$ cat src/rtl/loader_pkg.sv
// -----------------------------------------------------------------------------
// loader_pkg
// Shared definitions for the boot-time program loader: FSM state encoding and
// the checksum width used by both the write-side and read-side accumulators.
// No ports (package).
// -----------------------------------------------------------------------------
package loader_pkg;

    localparam int CSUM_W = 8;

    typedef enum logic [2:0] {
        ST_IDLE   = 3'd0,
        ST_WRITE  = 3'd1,
        ST_VERIFY = 3'd2,
        ST_DONE   = 3'd3,
        ST_ERROR  = 3'd4
    } state_t;

endpackage

$ cat src/rtl/checksum8.sv
// -----------------------------------------------------------------------------
// checksum8
// 8-bit additive accumulator (mod 256) with synchronous clear and add-enable.
// Clear has priority over add.
// Ports:
//   clk      in   system clock
//   rst_n    in   synchronous active-low reset
//   clear    in   zero the running sum on the next edge
//   add_en   in   add add_data to the running sum on the next edge
//   add_data in   byte to accumulate
//   sum      out  registered running sum
// -----------------------------------------------------------------------------
module checksum8
    import loader_pkg::*;
(
    input  logic              clk,
    input  logic              rst_n,
    input  logic              clear,
    input  logic              add_en,
    input  logic [CSUM_W-1:0] add_data,
    output logic [CSUM_W-1:0] sum
);

    logic [CSUM_W-1:0] sum_r;

    // Running sum register: reset, clear, accumulate or hold.
    always_ff @(posedge clk) begin
        if (!rst_n) begin
            sum_r <= {CSUM_W{1'b0}};
        end else if (clear) begin
            sum_r <= {CSUM_W{1'b0}};
        end else if (add_en) begin
            sum_r <= sum_r + add_data;
        end else begin
            sum_r <= sum_r;
        end
    end

    assign sum = sum_r;

endmodule

$ cat src/rtl/program_loader.sv
// -----------------------------------------------------------------------------
// program_loader
// Boot-time loader in front of the 8-bit program memory. Accepts a byte
// stream over valid/ready, writes it to consecutive addresses from 0, then
// (optionally) reads the image back and compares 8-bit additive checksums.
// Holds the CPU off the memory bus while loading or verifying.
// Ports:
//   clk, rst_n            clock, synchronous active-low reset
//   start, length         load request (sampled in IDLE/DONE/ERROR), byte count
//   in_data/valid/ready   program byte stream
//   mem_addr/data         memory address and write data
//   mem_ram_in/ram_out    memory write strobe / read enable
//   mem_q                 memory combinational read data
//   cpu_hold, busy        bus hold and activity status
//   done, error           sticky completion / verification-failure flags
// -----------------------------------------------------------------------------
module program_loader
    import loader_pkg::*;
#(
    parameter int ADDR_W   = 10,
    parameter int MEM_SIZE = 1024,
    parameter bit VERIFY   = 1'b1
) (
    input  logic              clk,
    input  logic              rst_n,
    input  logic              start,
    input  logic [ADDR_W:0]   length,
    input  logic [7:0]        in_data,
    input  logic              in_valid,
    output logic              in_ready,
    output logic [ADDR_W-1:0] mem_addr,
    output logic [7:0]        mem_data,
    output logic              mem_ram_in,
    output logic              mem_ram_out,
    input  logic [7:0]        mem_q,
    output logic              cpu_hold,
    output logic              busy,
    output logic              done,
    output logic              error
);

    localparam int LEN_W = ADDR_W + 1;

    state_t              state_r;
    state_t              state_nx_s;
    logic [LEN_W-1:0]    len_r;
    logic [LEN_W-1:0]    len_nx_s;
    logic [ADDR_W-1:0]   count_r;
    logic [ADDR_W-1:0]   count_nx_s;
    logic [LEN_W-1:0]    len_clamp_s;
    logic                idle_like_s;
    logic                start_ok_s;
    logic                accept_s;
    logic                last_s;
    logic                sum_match_s;
    logic                busy_nx_s;
    logic [CSUM_W-1:0]   sum_wr_s;
    logic [CSUM_W-1:0]   sum_rd_s;
    logic [CSUM_W-1:0]   sum_rd_tot_s;

    logic                in_ready_r;
    logic                mem_ram_out_r;
    logic                cpu_hold_r;
    logic                busy_r;
    logic                done_r;
    logic                error_r;
    logic [ADDR_W-1:0]   mem_addr_r;

    assign len_clamp_s = (length > LEN_W'(MEM_SIZE)) ? LEN_W'(MEM_SIZE) : length;
    assign idle_like_s = (state_r == ST_IDLE) || (state_r == ST_DONE) || (state_r == ST_ERROR);
    assign start_ok_s  = start && idle_like_s;
    // Gating with rst_n keeps a reset asserted mid-stream from landing a write.
    assign accept_s    = in_ready_r && in_valid && rst_n;
    // len_r >= 1 whenever WRITE/VERIFY is active, so len_r-1 never underflows there.
    assign last_s      = ({1'b0, count_r} == (len_r - LEN_W'(1)));
    // The final byte read is folded in combinationally so no extra cycle is needed.
    assign sum_rd_tot_s = sum_rd_s + mem_q;
    assign sum_match_s  = (sum_rd_tot_s == sum_wr_s);

    checksum8 u_sum_wr (
        .clk      (clk),
        .rst_n    (rst_n),
        .clear    (start_ok_s),
        .add_en   (accept_s),
        .add_data (in_data),
        .sum      (sum_wr_s)
    );

    checksum8 u_sum_rd (
        .clk      (clk),
        .rst_n    (rst_n),
        .clear    (start_ok_s),
        .add_en   (state_r == ST_VERIFY),
        .add_data (mem_q),
        .sum      (sum_rd_s)
    );

    // Next-state, length and address-counter logic.
    always_comb begin
        state_nx_s = state_r;
        len_nx_s   = len_r;
        count_nx_s = count_r;
        case (state_r)
            ST_IDLE, ST_DONE, ST_ERROR: begin
                if (start) begin
                    len_nx_s   = len_clamp_s;
                    count_nx_s = ADDR_W'(0);
                    state_nx_s = (len_clamp_s == LEN_W'(0)) ? ST_DONE : ST_WRITE;
                end else begin
                    state_nx_s = state_r;
                end
            end
            ST_WRITE: begin
                if (accept_s) begin
                    if (last_s) begin
                        count_nx_s = ADDR_W'(0);
                        state_nx_s = VERIFY ? ST_VERIFY : ST_DONE;
                    end else begin
                        count_nx_s = count_r + ADDR_W'(1);
                    end
                end else begin
                    count_nx_s = count_r;
                end
            end
            ST_VERIFY: begin
                if (last_s) begin
                    count_nx_s = ADDR_W'(0);
                    state_nx_s = sum_match_s ? ST_DONE : ST_ERROR;
                end else begin
                    count_nx_s = count_r + ADDR_W'(1);
                end
            end
            default: begin
                state_nx_s = ST_IDLE;
                count_nx_s = ADDR_W'(0);
            end
        endcase
    end

    assign busy_nx_s = (state_nx_s == ST_WRITE) || (state_nx_s == ST_VERIFY);

    // State, counters and output registers; outputs are decoded from the next state.
    always_ff @(posedge clk) begin
        if (!rst_n) begin
            state_r       <= ST_IDLE;
            len_r         <= LEN_W'(0);
            count_r       <= ADDR_W'(0);
            in_ready_r    <= 1'b0;
            mem_ram_out_r <= 1'b0;
            cpu_hold_r    <= 1'b0;
            busy_r        <= 1'b0;
            done_r        <= 1'b0;
            error_r       <= 1'b0;
            mem_addr_r    <= ADDR_W'(0);
        end else begin
            state_r       <= state_nx_s;
            len_r         <= len_nx_s;
            count_r       <= count_nx_s;
            in_ready_r    <= (state_nx_s == ST_WRITE);
            mem_ram_out_r <= (state_nx_s == ST_VERIFY);
            cpu_hold_r    <= busy_nx_s;
            busy_r        <= busy_nx_s;
            done_r        <= (state_nx_s == ST_DONE);
            error_r       <= (state_nx_s == ST_ERROR);
            mem_addr_r    <= busy_nx_s ? count_nx_s : ADDR_W'(0);
        end
    end

    assign in_ready    = in_ready_r;
    assign mem_addr    = mem_addr_r;
    // The memory captures the byte on the accepting edge, so data passes straight through.
    assign mem_data    = in_ready_r ? in_data : 8'h00;
    assign mem_ram_in  = accept_s;
    assign mem_ram_out = mem_ram_out_r;
    assign cpu_hold    = cpu_hold_r;
    assign busy        = busy_r;
    assign done        = done_r;
    assign error       = error_r;

endmodule

$ cat config.mk
export PLATFORM = ihp-sg13g2
export DESIGN_NAME = program_loader
export DESIGN_NICKNAME = d
export VERILOG_FILES = /design/src/rtl/loader_pkg.sv /design/src/rtl/checksum8.sv /design/src/rtl/program_loader.sv
export SDC_FILE = /design/constraint.sdc
export NUM_CORES = 1
export LEC_CHECK = 0
export ABC_AREA = 1
export BUFFER_PORTS_ARGS = -buffer_cell sg13g2_buf_2
export CAP_MARGIN = 30
export CORE_MARGIN = 30
export CORE_UTILIZATION = 45
export CTS_CLUSTER_SIZE = 6
export DETAILED_ROUTE_END_ITERATION = 12
export PLACE_DENSITY = 0.63
export SLEW_MARGIN = 25
export SYNTH_ARGS = -nofsm -noshare
export SYNTH_HDL_FRONTEND = slang
export SYNTH_SLANG_ARGS = --single-unit
$ cat constraint.sdc
create_clock -name clk -period 6 [get_ports clk]
set_input_delay 0 -clock clk [delete_from_list [all_inputs] [get_ports clk]]
set_output_delay 0 -clock clk [all_outputs]
set_load 0.03 [all_outputs]
# Word-level counts from Yosys, hierarchy flattened
# Cells that the tools add are included.
word_totals:
  register_bits: 55
  inputBits: 31
  out_inout_bits: 25
classes:
  addsub: 4
  order_cmp: 1
  n_eq_ne: 10
  mux: 13
  bitwise: 1
  n_reduce_logical: 12
op_table:
  columns: ["cell", "n"]
  rows:
  - ["$mux W10", 3]
  - ["$pmux W10 S3", 1]
  - ["$add A8 B8 Y8", 2]
  - ["$mux W3", 5]
  - ["$eq A3 B2 Y1 const B", 4]
  - ["$eq A10 B11 Y1", 1]
  - ["$gt A11 B11 Y1 const B", 1]
  - ["$logic_not A11 Y1", 1]
  - ["$mux W11", 1]
  - ["$sub A11 B1 Y11 const B", 1]
  - ["$add A10 B1 Y10 const B", 1]
  - ["$pmux W3 S3", 1]
  - ["$eq A8 B8 Y1", 1]
  - ["$mux W8", 1]
  - ["$eq A3 B1 Y1 const B", 2]
  - ["$eq A3 B3 Y1 const B", 2]
  - ["$reduce_and A2 Y1", 2]
  - ["$logic_and A1 B1 Y1", 3]
  - ["$logic_not A3 Y1", 1]
  - ["$logic_or A1 B1 Y1", 3]
  - ["$reduce_or A3 Y1", 1]
  - ["$mux W2", 1]
  - ["$reduce_or A2 Y1", 1]
  - ["$not A1 Y1", 1]

# Depth between registers and ports, before layout
# Gate-level depths: netlist of the first run.
depth:
  depth_word: 9
  mapped_depth: 23

# Hierarchy
# Synthesis of the first run repeated with hierarchy kept, for this count alone.
unflattened:
  hier_cells: 488
  area_unflattened_um2: 6682.2
by_module_without_submodules:
  columns: ["mod", "instances", "cells_each", "area_each_um2", "seq_area_each_um2"]
  rows:
  - ["program_loader", 1, 360, 4726.3, 1861.6]
  - ["checksum8", 2, 64, 978.0, 391.9]

# Worst setup path before layout of the first run
# OpenSTA, ideal clock, no wires.
synth_path:
  path_type: "register to register"
  from: "register len_r[0]"
  to: "register mem_addr_r[2], in the netlist mem_addr[2]"
  setup_time_ns: 0.125
  t_arrival_ns: 1.786
  slack_ns: 4.090
  stages_incl_launch_ff: 19
  period_less_slack_ns: 1.910
  path_cell_list: "dfrbpq_1 -> nor2_2 -> nand3_1 -> nand2b_1 -> nor2_2 -> nand3_1 -> xnor2_1 -> xnor2_1 -> nand2_1 -> nor2b_1 -> nand2_2 -> buf_8 -> nor2_2 -> nor2_1 -> nor3_2 -> and2_1 -> nand3_1 -> buf_4 -> a21oi_2"
synth_via:
  elab_chain_len: 8
  word_cells_on_any_way: 13
  cone_classes: "1 x add/sub; 3 x eq/ne; 7 x mux; 2 x reduce/logical"
synth_lines:
  columns: ["element", "line", "text"]
  rows:
  - ["start, declared", "program_loader.sv:46", "logic [LEN_W-1:0] len_r;"]
  - ["start signal, assigned", "program_loader.sv:157", "len_r <= len_nx_s;"]
  - ["$sub A11 B1 Y11 *", "program_loader.sv:75", "assign last_s = ({1'b0, count_r} == (len_r - LEN_W'(1)));"]
  - ["$eq A10 B11 Y1 *", "program_loader.sv:75", null]
  - ["$mux W3", "program_loader.sv:115", "if (last_s) begin"]
  - ["$mux W3", "program_loader.sv:114", "if (accept_s) begin"]
  - ["$pmux W3 S3", "program_loader.sv:103", "case (state_r)"]
  - ["$eq A3 B1 Y1 or $eq A3 B2 Y1 (tied branches)", "program_loader.sv:140", "assign busy_nx_s = (state_nx_s == ST_WRITE) || (state_nx_s == ST_VERIFY);"]
  - ["$logic_or A1 B1 Y1", "program_loader.sv:140", null]
  - ["$reduce_and A2 Y1 (no source line)", null, null]
  - ["end signal, assigned", "program_loader.sv:165", "mem_addr_r <= busy_nx_s ? count_nx_s : ADDR_W'(0);"]
  - ["end, declared", "program_loader.sv:67", "logic [ADDR_W-1:0] mem_addr_r;"]
# Every way passes the cells marked *; elsewhere a longest branch is shown, timed or not.
# A chain may end at the register's enable or synchronous reset.

# Worst setup path in the final report of the first run
layout_path:
  from: "register len_r[1]"
  to: "register mem_addr_r[6], in the netlist mem_addr[6]"
# The elaborated chain is that of the path after synthesis.

==> results_dict.tcl, run 1 <==
set metrics [dict create \
    status "finished clean" \
    num_vias 3106 \
    htree_levels 3 \
    cp_common_cell "nor2_2" \
    first_iter_violations 187 \
    synthTopCellsByCount "nand2_1 (72), inv_1 (56), dfrbpq_1 (54)" \
    hpwl_mm 10.17 \
    fin_crit_sh_pct 38.12 \
    antenna_left 0 \
    reg2reg_from "len_r[1]$_SDFFE_PN0P_" \
    clk_root_buffer_cell "buf_4" \
    drive_gt1_share_pct 15.14 \
    syn_area_sq_mm 0.006238 \
    syn_to_final_growth_pct 19.11 \
    start_util_pct 45.45 \
    overflow 0 \
    wirelength_metal2_mm 7.285 \
    firstDrtPassIters 4 \
    ys_seq_area_share_pct 42.41 \
    die_w_microns 177.7 \
    slew_violations 0 \
    grt_pass1_vias 3210 \
    drc 0 \
    dp_cells 567 \
    ios 56 \
    path_class "reg -> reg" \
    tapcell.inserted 0 \
    postRouteWirelength_mm 12.38 \
    rsz0062_at_grt "false" \
    leakagePower_nw 418.9 \
    peakVddDrop_mv 3.906 \
    grt_start_max_net_pins 9 \
    crit_slowest_cell "buf_1" \
    crit_path_start "len_r[1]$_SDFFE_PN0P_" \
    ys_ff_latch 54 \
    vias_per_cell 5.282 \
    powerDensity_mw_per_mm2 96.33 \
    antenna_found_initial 0 \
    cp.arrival_ns 2.40 \
    syn-instance-count 453 \
    ys_types 30 \
    total_power_w 0.0007157 \
    detail_route.wl_per_cell_microns 21.05 \
    finalSetupViolCount 0 \
    synth_flop_cell "dfrbpq_1" \
    start_kind "flop" \
    path_clk_slew_ns 0.05 \
    fmax_ghz 0.4373 \
    num-fill-cells 807 \
    cp_data_required_time_ns 6.11 \
    gp_congestion 0.4864 \
    metal4WireLength_microns 164 \
    antenna_cells 0 \
    synth_most_common_cell "nand2_1" \
    cts_tree "built" \
    synth_area_leaders "dfrbpq_1 (42%), nand2_1 (8.4%), xnor2_1 (6.5%)" \
    rr_endpoint "mem_addr[6]$_SDFF_PN0_" \
    min_from "rst_n" \
    relSlewSlack_pct 85.71 \
    multiInputGateArea_sq_mm 0.003121 \
    seq_area_sq_mm 0.002645 \
    rows 31 \
    drv_fanout 0 \
    cts_buffers 9 \
    path_max_fanout 8 \
    fin_crit_ns 2.287 \
    endpoint "mem_addr[6]$_SDFF_PN0_" \
    wl_metal3_mm 4.926 \
    fin_setup_tns_ns 0 \
    synth.largest_area_cell "dfrbpq_1" \
    grt_usage_pct 5.385 \
    min_path_type "in -> reg" \
    grt_pass1_wl_mm 19.47 \
    clock-sinks 54 \
    final_nets 619 \
    final_cells 588 \
    synth_top_area_share_pct 42.41 \
    reg2reg_setup_slack_ns 3.71 \
    cp-end-kind "flop" \
    portBuffers 55 \
    finClkSkew_ns 0.004565 \
    cts_buffer_depth 2 \
    insertion_delay_ns 0.24 \
    r2r_cells 19 \
    hold_ws_ns 0.01980 \
    crit_path_max_incr_delay_ns 0.25 \
    die_h_microns 177.7 \
    die_area_sq_mm 0.03159 \
    worst_slew_pin_slew_ns 0.3584 \
    yosysWarnings 1 \
    cts_setup_buffers 0 \
    drv_cap 0 \
    hold_viol 0 \
    core-area_sq_mm 0.01372 \
    synth.avg_cell_area_sq_um 13.77 \
    crit_chain "nor2_2, nand3_1, nand2b_1, nor2_2, nand3_1, nor2_2, nand2_2, a21oi_1, nand3_1, nor2_2, nand2_2, nor2_2, nand2_2, nand2_1, nand2_1, nand2_1, nand3_1, buf_1, a21oi_2" \
]
[stage by stage]
| stage | util, % | setup slack [ns] | instance area [sq um] |
|---|---|---|---|
| detailed placement | 51.92 | 3.737 | 7125 |
| CTS | 54.14 | 3.703 | 7430 |
| floorplan | - | 4.090 | 6623 |
| global placement | 51.92 | 3.814 | 7125 |
| global route | 54.14 | 3.455 | 7430 |
| finish | 54.14 | 3.713 | 7430 |
[power by group]
group	switching, W	internal, W	total [W]
sequential	0.00000383	0.000494	0.000498
combinational	0.0000516	0.0000335	0.0000852
clock	0.0000761	0.0000564	0.000133
total	0.000131	0.000584	0.000716
[cell type report]
cell class              count  area share, %
repair buffers             85          10.87
flip-flops and latches     54          35.60
inverters                  58          4.347
tie cells                  54          5.275
clock buffers               9          1.758
clock inverters             2         0.1465
multi-input cells         326          42.00
[timing repair]
item,in CTS,in global routing
endpoints found under the hold margin,10,0
gates resized for setup,0,0
hold buffers,10,0
[registers in the layout, summed over array words and instances (netlist names), 3 cells and up]
register,count
mem_addr,10
len_r,11
state_r,3
count_r,10
u_sum_wr.sum,8
u_sum_rd.sum,8
[placed cells by master, fill, tap and decap left out, types with 9 or more instances in the layout]
| cell | Yosys | layout |
|---|---|---|
| a21oi_1 | 38 | 38 |
| nor2_1 | 52 | 52 |
| inv_1 | 56 | 58 |
| nand2_1 | 72 | 72 |
| buf_4 | 1 | 9 |
| dlygate4sd3_1 | 0 | 10 |
| dfrbpq_1 | 54 | 54 |
| xor2_1 | 14 | 14 |
| buf_1 | 11 | 20 |
| tiehi | 1 | 54 |
| a221oi_1 | 9 | 9 |
| buf_2 | 0 | 55 |
| nand3_1 | 16 | 16 |
| nor3_1 | 23 | 23 |
| o21ai_1 | 29 | 29 |
| xnor2_1 | 28 | 28 |
[worst min path at each step]
stage | endpoint | slack [ns] | cells after the start
after detailed placement | len_r[2]$_SDFFE_PN0P_ | 0.18 | 3
after CTS | u_sum_wr.sum[0]$_SDFFE_PP0P_ | 0.01 | 4
final | mem_ram_out$_SDFF_PN0_ | 0.02 | 3
after global placement | len_r[1]$_SDFFE_PN0P_ | 0.17 | 3
after floorplan | len_r[1]$_SDFFE_PN0P_ | 0.1 | 2
after global routing | u_sum_wr.sum[0]$_SDFFE_PP0P_ | 0.002 | 4
[critical path: cells and delay by family (launching register included)]
kind,cells,cell delay [ns]
compound gates,2,0.17
flops,1,0.22
buf+inv,1,0.25
simple gates,16,1.53
[routing by layer]
metal | share of wire, % | global-route usage, %
Metal5 | 0 | 0
Metal3 | 40 | 7.861
Metal2 | 59 | 14.40
Metal4 | 1.3 | 0
[cell families (layout without fill, tap and decap cells)]
family	Yosys count	count (layout)	share of synthesized area (%)
simple gates	194	194	25.51
compound gates	90	90	14.74
buf+inv	72	154	7.446
flops	54	54	42.41
xor+xnor	42	42	9.773
other cells	1	54	0.1164
No activity file was read; power rests on OpenSTA's default activity.
==> run 2, diff against run 1 <==
- clock period: 6 -> 2.2 ns (I/O delays scaled with it)
==> results_dict.tcl, run 2 (synthesis gave the netlist of run 1 again) <==
set metrics [dict create \
    status "finished clean" \
    seq_area_sq_mm 0.002651 \
    portBuffers 55 \
    grt_pass1_vias 3130 \
    die_w_microns 177.7 \
    rr_endpoint "mem_addr[1]$_SDFF_PN0_" \
    start_kind "flop" \
    powerDensity_mw_per_mm2 258.2 \
    min_from "rst_n" \
    crit_path_max_incr_delay_ns 0.20 \
    min_path_type "in -> reg" \
    min_path_cells 3 \
    layout_commonest_cell "nand2_1" \
    peakVddDrop_mv 4.420 \
    antenna_found_initial 0 \
    final_cells 604 \
    cts_buffers 9 \
    insertion_delay_ns 0.24 \
    grt_start_max_net_pins 9 \
    wl_metal3_mm 5.139 \
    final_nets 635 \
    relSlewSlack_pct 86.28 \
    die_area_sq_mm 0.03159 \
    multiInputGateArea_sq_mm 0.003143 \
    postRouteWirelength_mm 12.69 \
    hold_ws_ns 0.03337 \
    leakagePower_nw 410.2 \
    cp_data_required_time_ns 2.31 \
    detail_route.wl_per_cell_microns 21.01 \
    cts_tree "built" \
    syn_to_final_growth_pct 22.37 \
    grt_usage_pct 5.507 \
    largest_reg_flops 11 \
    path_max_fanout 4 \
    cp.arrival_ns 2.19 \
    path_class "reg -> reg" \
    hpwl_mm 10.43 \
    clock-sinks 54 \
    hold_viol 0 \
    slew_violations 0 \
    fmax_ghz 0.4814 \
    crit_path_start "len_r[0]$_SDFFE_PN0P_" \
    drv_fanout 0 \
    drv_cap 0 \
    vias_per_cell 5.389 \
    crit_chain "nor2_2, nand3_1, nand3b_1, o21ai_1, nand2_1, xnor2_1, nor2_1, nand3_1, nor2_2, nand2_2, nor2_2, nand3_1, and2_1, nand3_1, buf_4, buf_2, a21oi_2" \
    dp_cells 571 \
    overflow 0 \
    grt_pass1_wl_mm 19.90 \
    finalSetupViolCount 0 \
    gp_congestion 0.4894 \
    worst_slew_pin_slew_ns 0.3439 \
    fin_crit_sh_pct 94.42 \
    cp.depth 17 \
    rsz0062_at_grt "true" \
    r2r_cells 17 \
    firstDrtPassIters 4 \
    drive_gt1_share_pct 17.05 \
    crit_slowest_cell "dfrbpq_2" \
    reg2reg_setup_slack_ns 0.12 \
    cts_buffer_depth 2 \
    final_cell_mix "nand2_1 (69), inv_1 (57), buf_2 (56)" \
    reg2reg_from "len_r[0]$_SDFFE_PN0P_" \
    start_util_pct 45.45 \
    fin_crit_ns 2.077 \
    ios 56 \
    path_clk_slew_ns 0.05 \
    core-area_sq_mm 0.01372 \
    endpoint "mem_addr[1]$_SDFF_PN0_" \
    wirelength_metal2_mm 7.109 \
    fin_setup_tns_ns 0 \
    critPathTopFamily "simple AND/OR/NAND/NOR gates" \
    finClkSkew_ns 0.008837 \
    rows 31 \
    metal4WireLength_microns 440 \
    die_h_microns 177.7 \
    cp_common_cell "nand3_1" \
    first_iter_violations 128 \
    htree_levels 3 \
    tapcell.inserted 0 \
    cp-end-kind "flop" \
    drc 0 \
    num-fill-cells 796 \
    num_vias 3255 \
    path_buf_inv 2 \
    antenna_left 0 \
    antenna_cells 0 \
    largest_register "len_r" \
    clk_root_buffer_cell "buf_4" \
]
## run 2: cell count changes in the layout (fill, tap and decap cells not counted), sizes merged
| cell | previous run | this run |
|---|---|---|
| dlygate4sd3 | 10 | 11 |
| buf | 84 | 99 |
## run 2: report_power, final
| part | internal [W] | switching [W] |
|---|---|---|
| clock | 0.000154 | 0.000212 |
| sequential | 0.00135 | 0.0000102 |
| combinational | 0.000103 | 0.000144 |
## run 2: metal layers
metal	track usage [%]	share of wire, %
Metal3	8.050	41
Metal2	14.63	56
Metal4	0.08505	3.5
Metal5	0	0
## run 2: per-stage QoR
step / power, W / setup WS (ns) / area, sq um / util, %
after global routing: 0.002050 / -0.03547 / 7633 / 55.62
after CTS: 0.001979 / 0.04181 / 7484 / 54.53
final: 0.001971 / 0.1227 / 7633 / 55.62
after detailed placement: 0.001598 / 0.06585 / 7163 / 52.19
after floorplan: 0.001528 / 0.2896 / 6623 / -
after global placement: 0.001595 / 0.1600 / 7163 / 52.19
## run 2: timing repair
action	4_1_cts	5_1_grt
endpoints found under the setup margin	0	12
resized for setup	0	13
endpoints found under the hold margin	11	0
hold buffers	11	0
setup buffers	0	11
## run 2: worst reg2reg max path, delay by kind of cell (launching register included)
kind | cells | stage delay, ns
AND/OR/NAND/NOR | 12 | 1.26
flip-flops | 1 | 0.20
buffers and inverters | 2 | 0.19
AO/OA/AOI/OAI | 2 | 0.17
XOR/XNOR | 1 | 0.12
## run 2: final cells by class
class	instances	share of cell area, %
clock buffer	9	1.711
clock inverter	2	0.1426
inverter	58	4.255
multi-input combinational	326	41.17
sequential	54	34.73
tie	54	5.134
timing repair buffer	101	12.86
## run 2: worst min path at each step
stage / to / slack, ns
after floorplan: len_r[1]$_SDFFE_PN0P_ / 0.1
after global routing: state_r[0]$_SDFF_PN0_ / 0.01
after CTS: mem_addr[0]$_SDFF_PN0_ / 0.02
final: state_r[0]$_SDFF_PN0_ / 0.03
after detailed placement: len_r[1]$_SDFFE_PN0P_ / 0.18
after global placement: len_r[2]$_SDFFE_PN0P_ / 0.18
==> run 3, diff against run 2 <==
- CTS_BUF_LIST: not set -> sg13g2_buf_8
==> results_dict.tcl, run 3 (synthesis gave the netlist of run 1 again) <==
set metrics [dict create \
    start_kind "flop" \
    start_util_pct 45.45 \
    die_h_microns 177.7 \
    fmax_ghz 0.4822 \
    cp.arrival_ns 2.12 \
    antenna_cells 0 \
    rows 31 \
    cp-end-kind "flop" \
    setup_slack_ns 0.1260 \
    cts_buffers 9 \
    num_vias 3186 \
    crit_path_max_incr_delay_ns 0.19 \
    num-fill-cells 798 \
    syn_to_final_growth_pct 21.61 \
    overflow 0 \
    grt_pass1_wl_mm 19.71 \
    crit_slowest_cell "dfrbpq_2" \
    finalSetupViolCount 0 \
    cts_tree "built" \
    cts_buffer_depth 2 \
    hpwl_mm 10.43 \
    largest_reg_flops 11 \
    postRouteWirelength_mm 12.57 \
    gp_congestion 0.4894 \
    fin_crit_ns 2.074 \
    ios 56 \
    final_nets 627 \
    path_clk_slew_ns 0.03 \
    critPathTopFamily "simple AND/OR/NAND/NOR gates" \
    tapcell.inserted 0 \
    drc 0 \
    status "finished clean" \
    clk_root_buffer_cell "buf_8" \
    grt_usage_pct 5.482 \
    largest_register "len_r" \
    vias_per_cell 5.346 \
    insertion_delay_ns 0.18 \
    drv_fanout 0 \
    path_class "reg -> reg" \
    die_area_sq_mm 0.03159 \
    slew_violations 0 \
    first_iter_violations 164 \
    multiInputGateArea_sq_mm 0.003139 \
    fin_util_pct 55.28 \
    cp_data_required_time_ns 2.25 \
    layout_commonest_cell "nand2_1" \
    core-area_sq_mm 0.01372 \
    placed_area_sq_mm 0.007163 \
    hold_viol 0 \
    powerDensity_mw_per_mm2 282.5 \
    antenna_found_initial 0 \
    seq_area_sq_mm 0.002649 \
    firstDrtPassIters 4 \
    leakagePower_nw 414.1 \
    stdcell_area_sq_mm 0.007586 \
    finClkSkew_ns 0.003250 \
    detail_route.wl_per_cell_microns 21.10 \
    min_path_type "in -> reg" \
    cp_common_cell "nand3_1" \
    crit_chain "nor2_2, nand3_1, nand2b_1, nor2_2, nand3_1, buf_4, nand2_1, xnor2_1, nor2_1, nand3_1, nor2_2, nand2_2, nor2_2, nand3_1, and2_1, nand3_1, buf_4, buf_2, a21oi_2" \
    portBuffers 55 \
    antenna_left 0 \
    fin_crit_sh_pct 94.27 \
    path_max_fanout 4 \
    rsz0062_at_grt "true" \
    path_buf_inv 3 \
    drv_cap 0 \
    drive_gt1_share_pct 17.11 \
    place_ws_ns 0.06585 \
    peakVddDrop_mv 4.703 \
    worst_slew_pin_slew_ns 0.3431 \
    final_cell_mix "nand2_1 (70), inv_1 (57), buf_2 (56)" \
    relSlewSlack_pct 86.32 \
    htree_levels 3 \
    grt_pass1_vias 3113 \
    grt_start_max_net_pins 9 \
    clock-sinks 54 \
    die_w_microns 177.7 \
]
run 3: changes by cell type in the layout (fill, tap and decap cells not counted):
cell / delta
buf_1: -1
dfrbpq_2: -1
buf_8: +9
dfrbpq_1: +1
buf_4: -8
nand2_1: +1
dlygate4sd3_1: -8
nand2_2: -1
run 3: layer usage:
metal	vias up	wire length (microns)	GRT usage [%]
Metal3	69	5051	7.961
Metal5	-	0	0
Metal4	0	468	0.08505
Metal2	1362	7054	14.63
Metal1	1755	-	-
run 3: final cells by class:
class | count | area share, %
clock buffers | 9 | 2.798
clock inverters | 2 | 0.1435
inverters | 58 | 4.281
multi-input cells | 326 | 41.38
flip-flops and latches | 54 | 34.92
tie cells | 54 | 5.166
repair buffers | 93 | 11.31
run 3: worst min-delay path: stages:
cell and delay, ns:
buf_2 0.06, a22oi_1 0.07, nor2_1 0.04
run 3: worst paths after layout:
check	cells past startpoint	slack, ns	from	end
min reg2reg	2	0.31	u_sum_rd.sum[1]$_SDFFE_PP0P_	u_sum_rd.sum[1]$_SDFFE_PP0P_
max	19	0.13	len_r[1]$_SDFFE_PN0P_	mem_addr[1]$_SDFF_PN0_
min	3	0.02	length[7]	len_r[7]$_SDFFE_PN0P_
max reg2reg	19	0.13	len_r[1]$_SDFFE_PN0P_	mem_addr[1]$_SDFF_PN0_
run 3: repair_timing:
action	in CTS	in global routing
setup endpoints to repair	0	12
setup buffers	0	11
gates resized for setup	0	11
hold buffers	3	0
hold endpoints to repair	3	0
run 3: through the flow:
step | std cells | total power (W) | hold slack (ns) | TNS (ns)
4_1_cts | 585 | 0.002156 | 0.003825 | 0
6_report | 596 | 0.002143 | 0.02184 | 0
5_1_grt | 596 | 0.002231 | 0.006820 | -0.3847
3_3_place_gp | 571 | 0.001595 | 0.1792 | 0
3_5_place_dp | 571 | 0.001598 | 0.1848 | 0
2_1_floorplan | 506 | 0.001528 | 0.09939 | 0
run 3: power breakdown:
part | total (W) | internal, W | switching, W
clock network | 0.000540 | 0.000304 | 0.000236
registers | 0.00136 | 0.00135 | 0.0000100
logic | 0.000239 | 0.0000961 | 0.000143
total | 0.00214 | 0.00175 | 0.000389
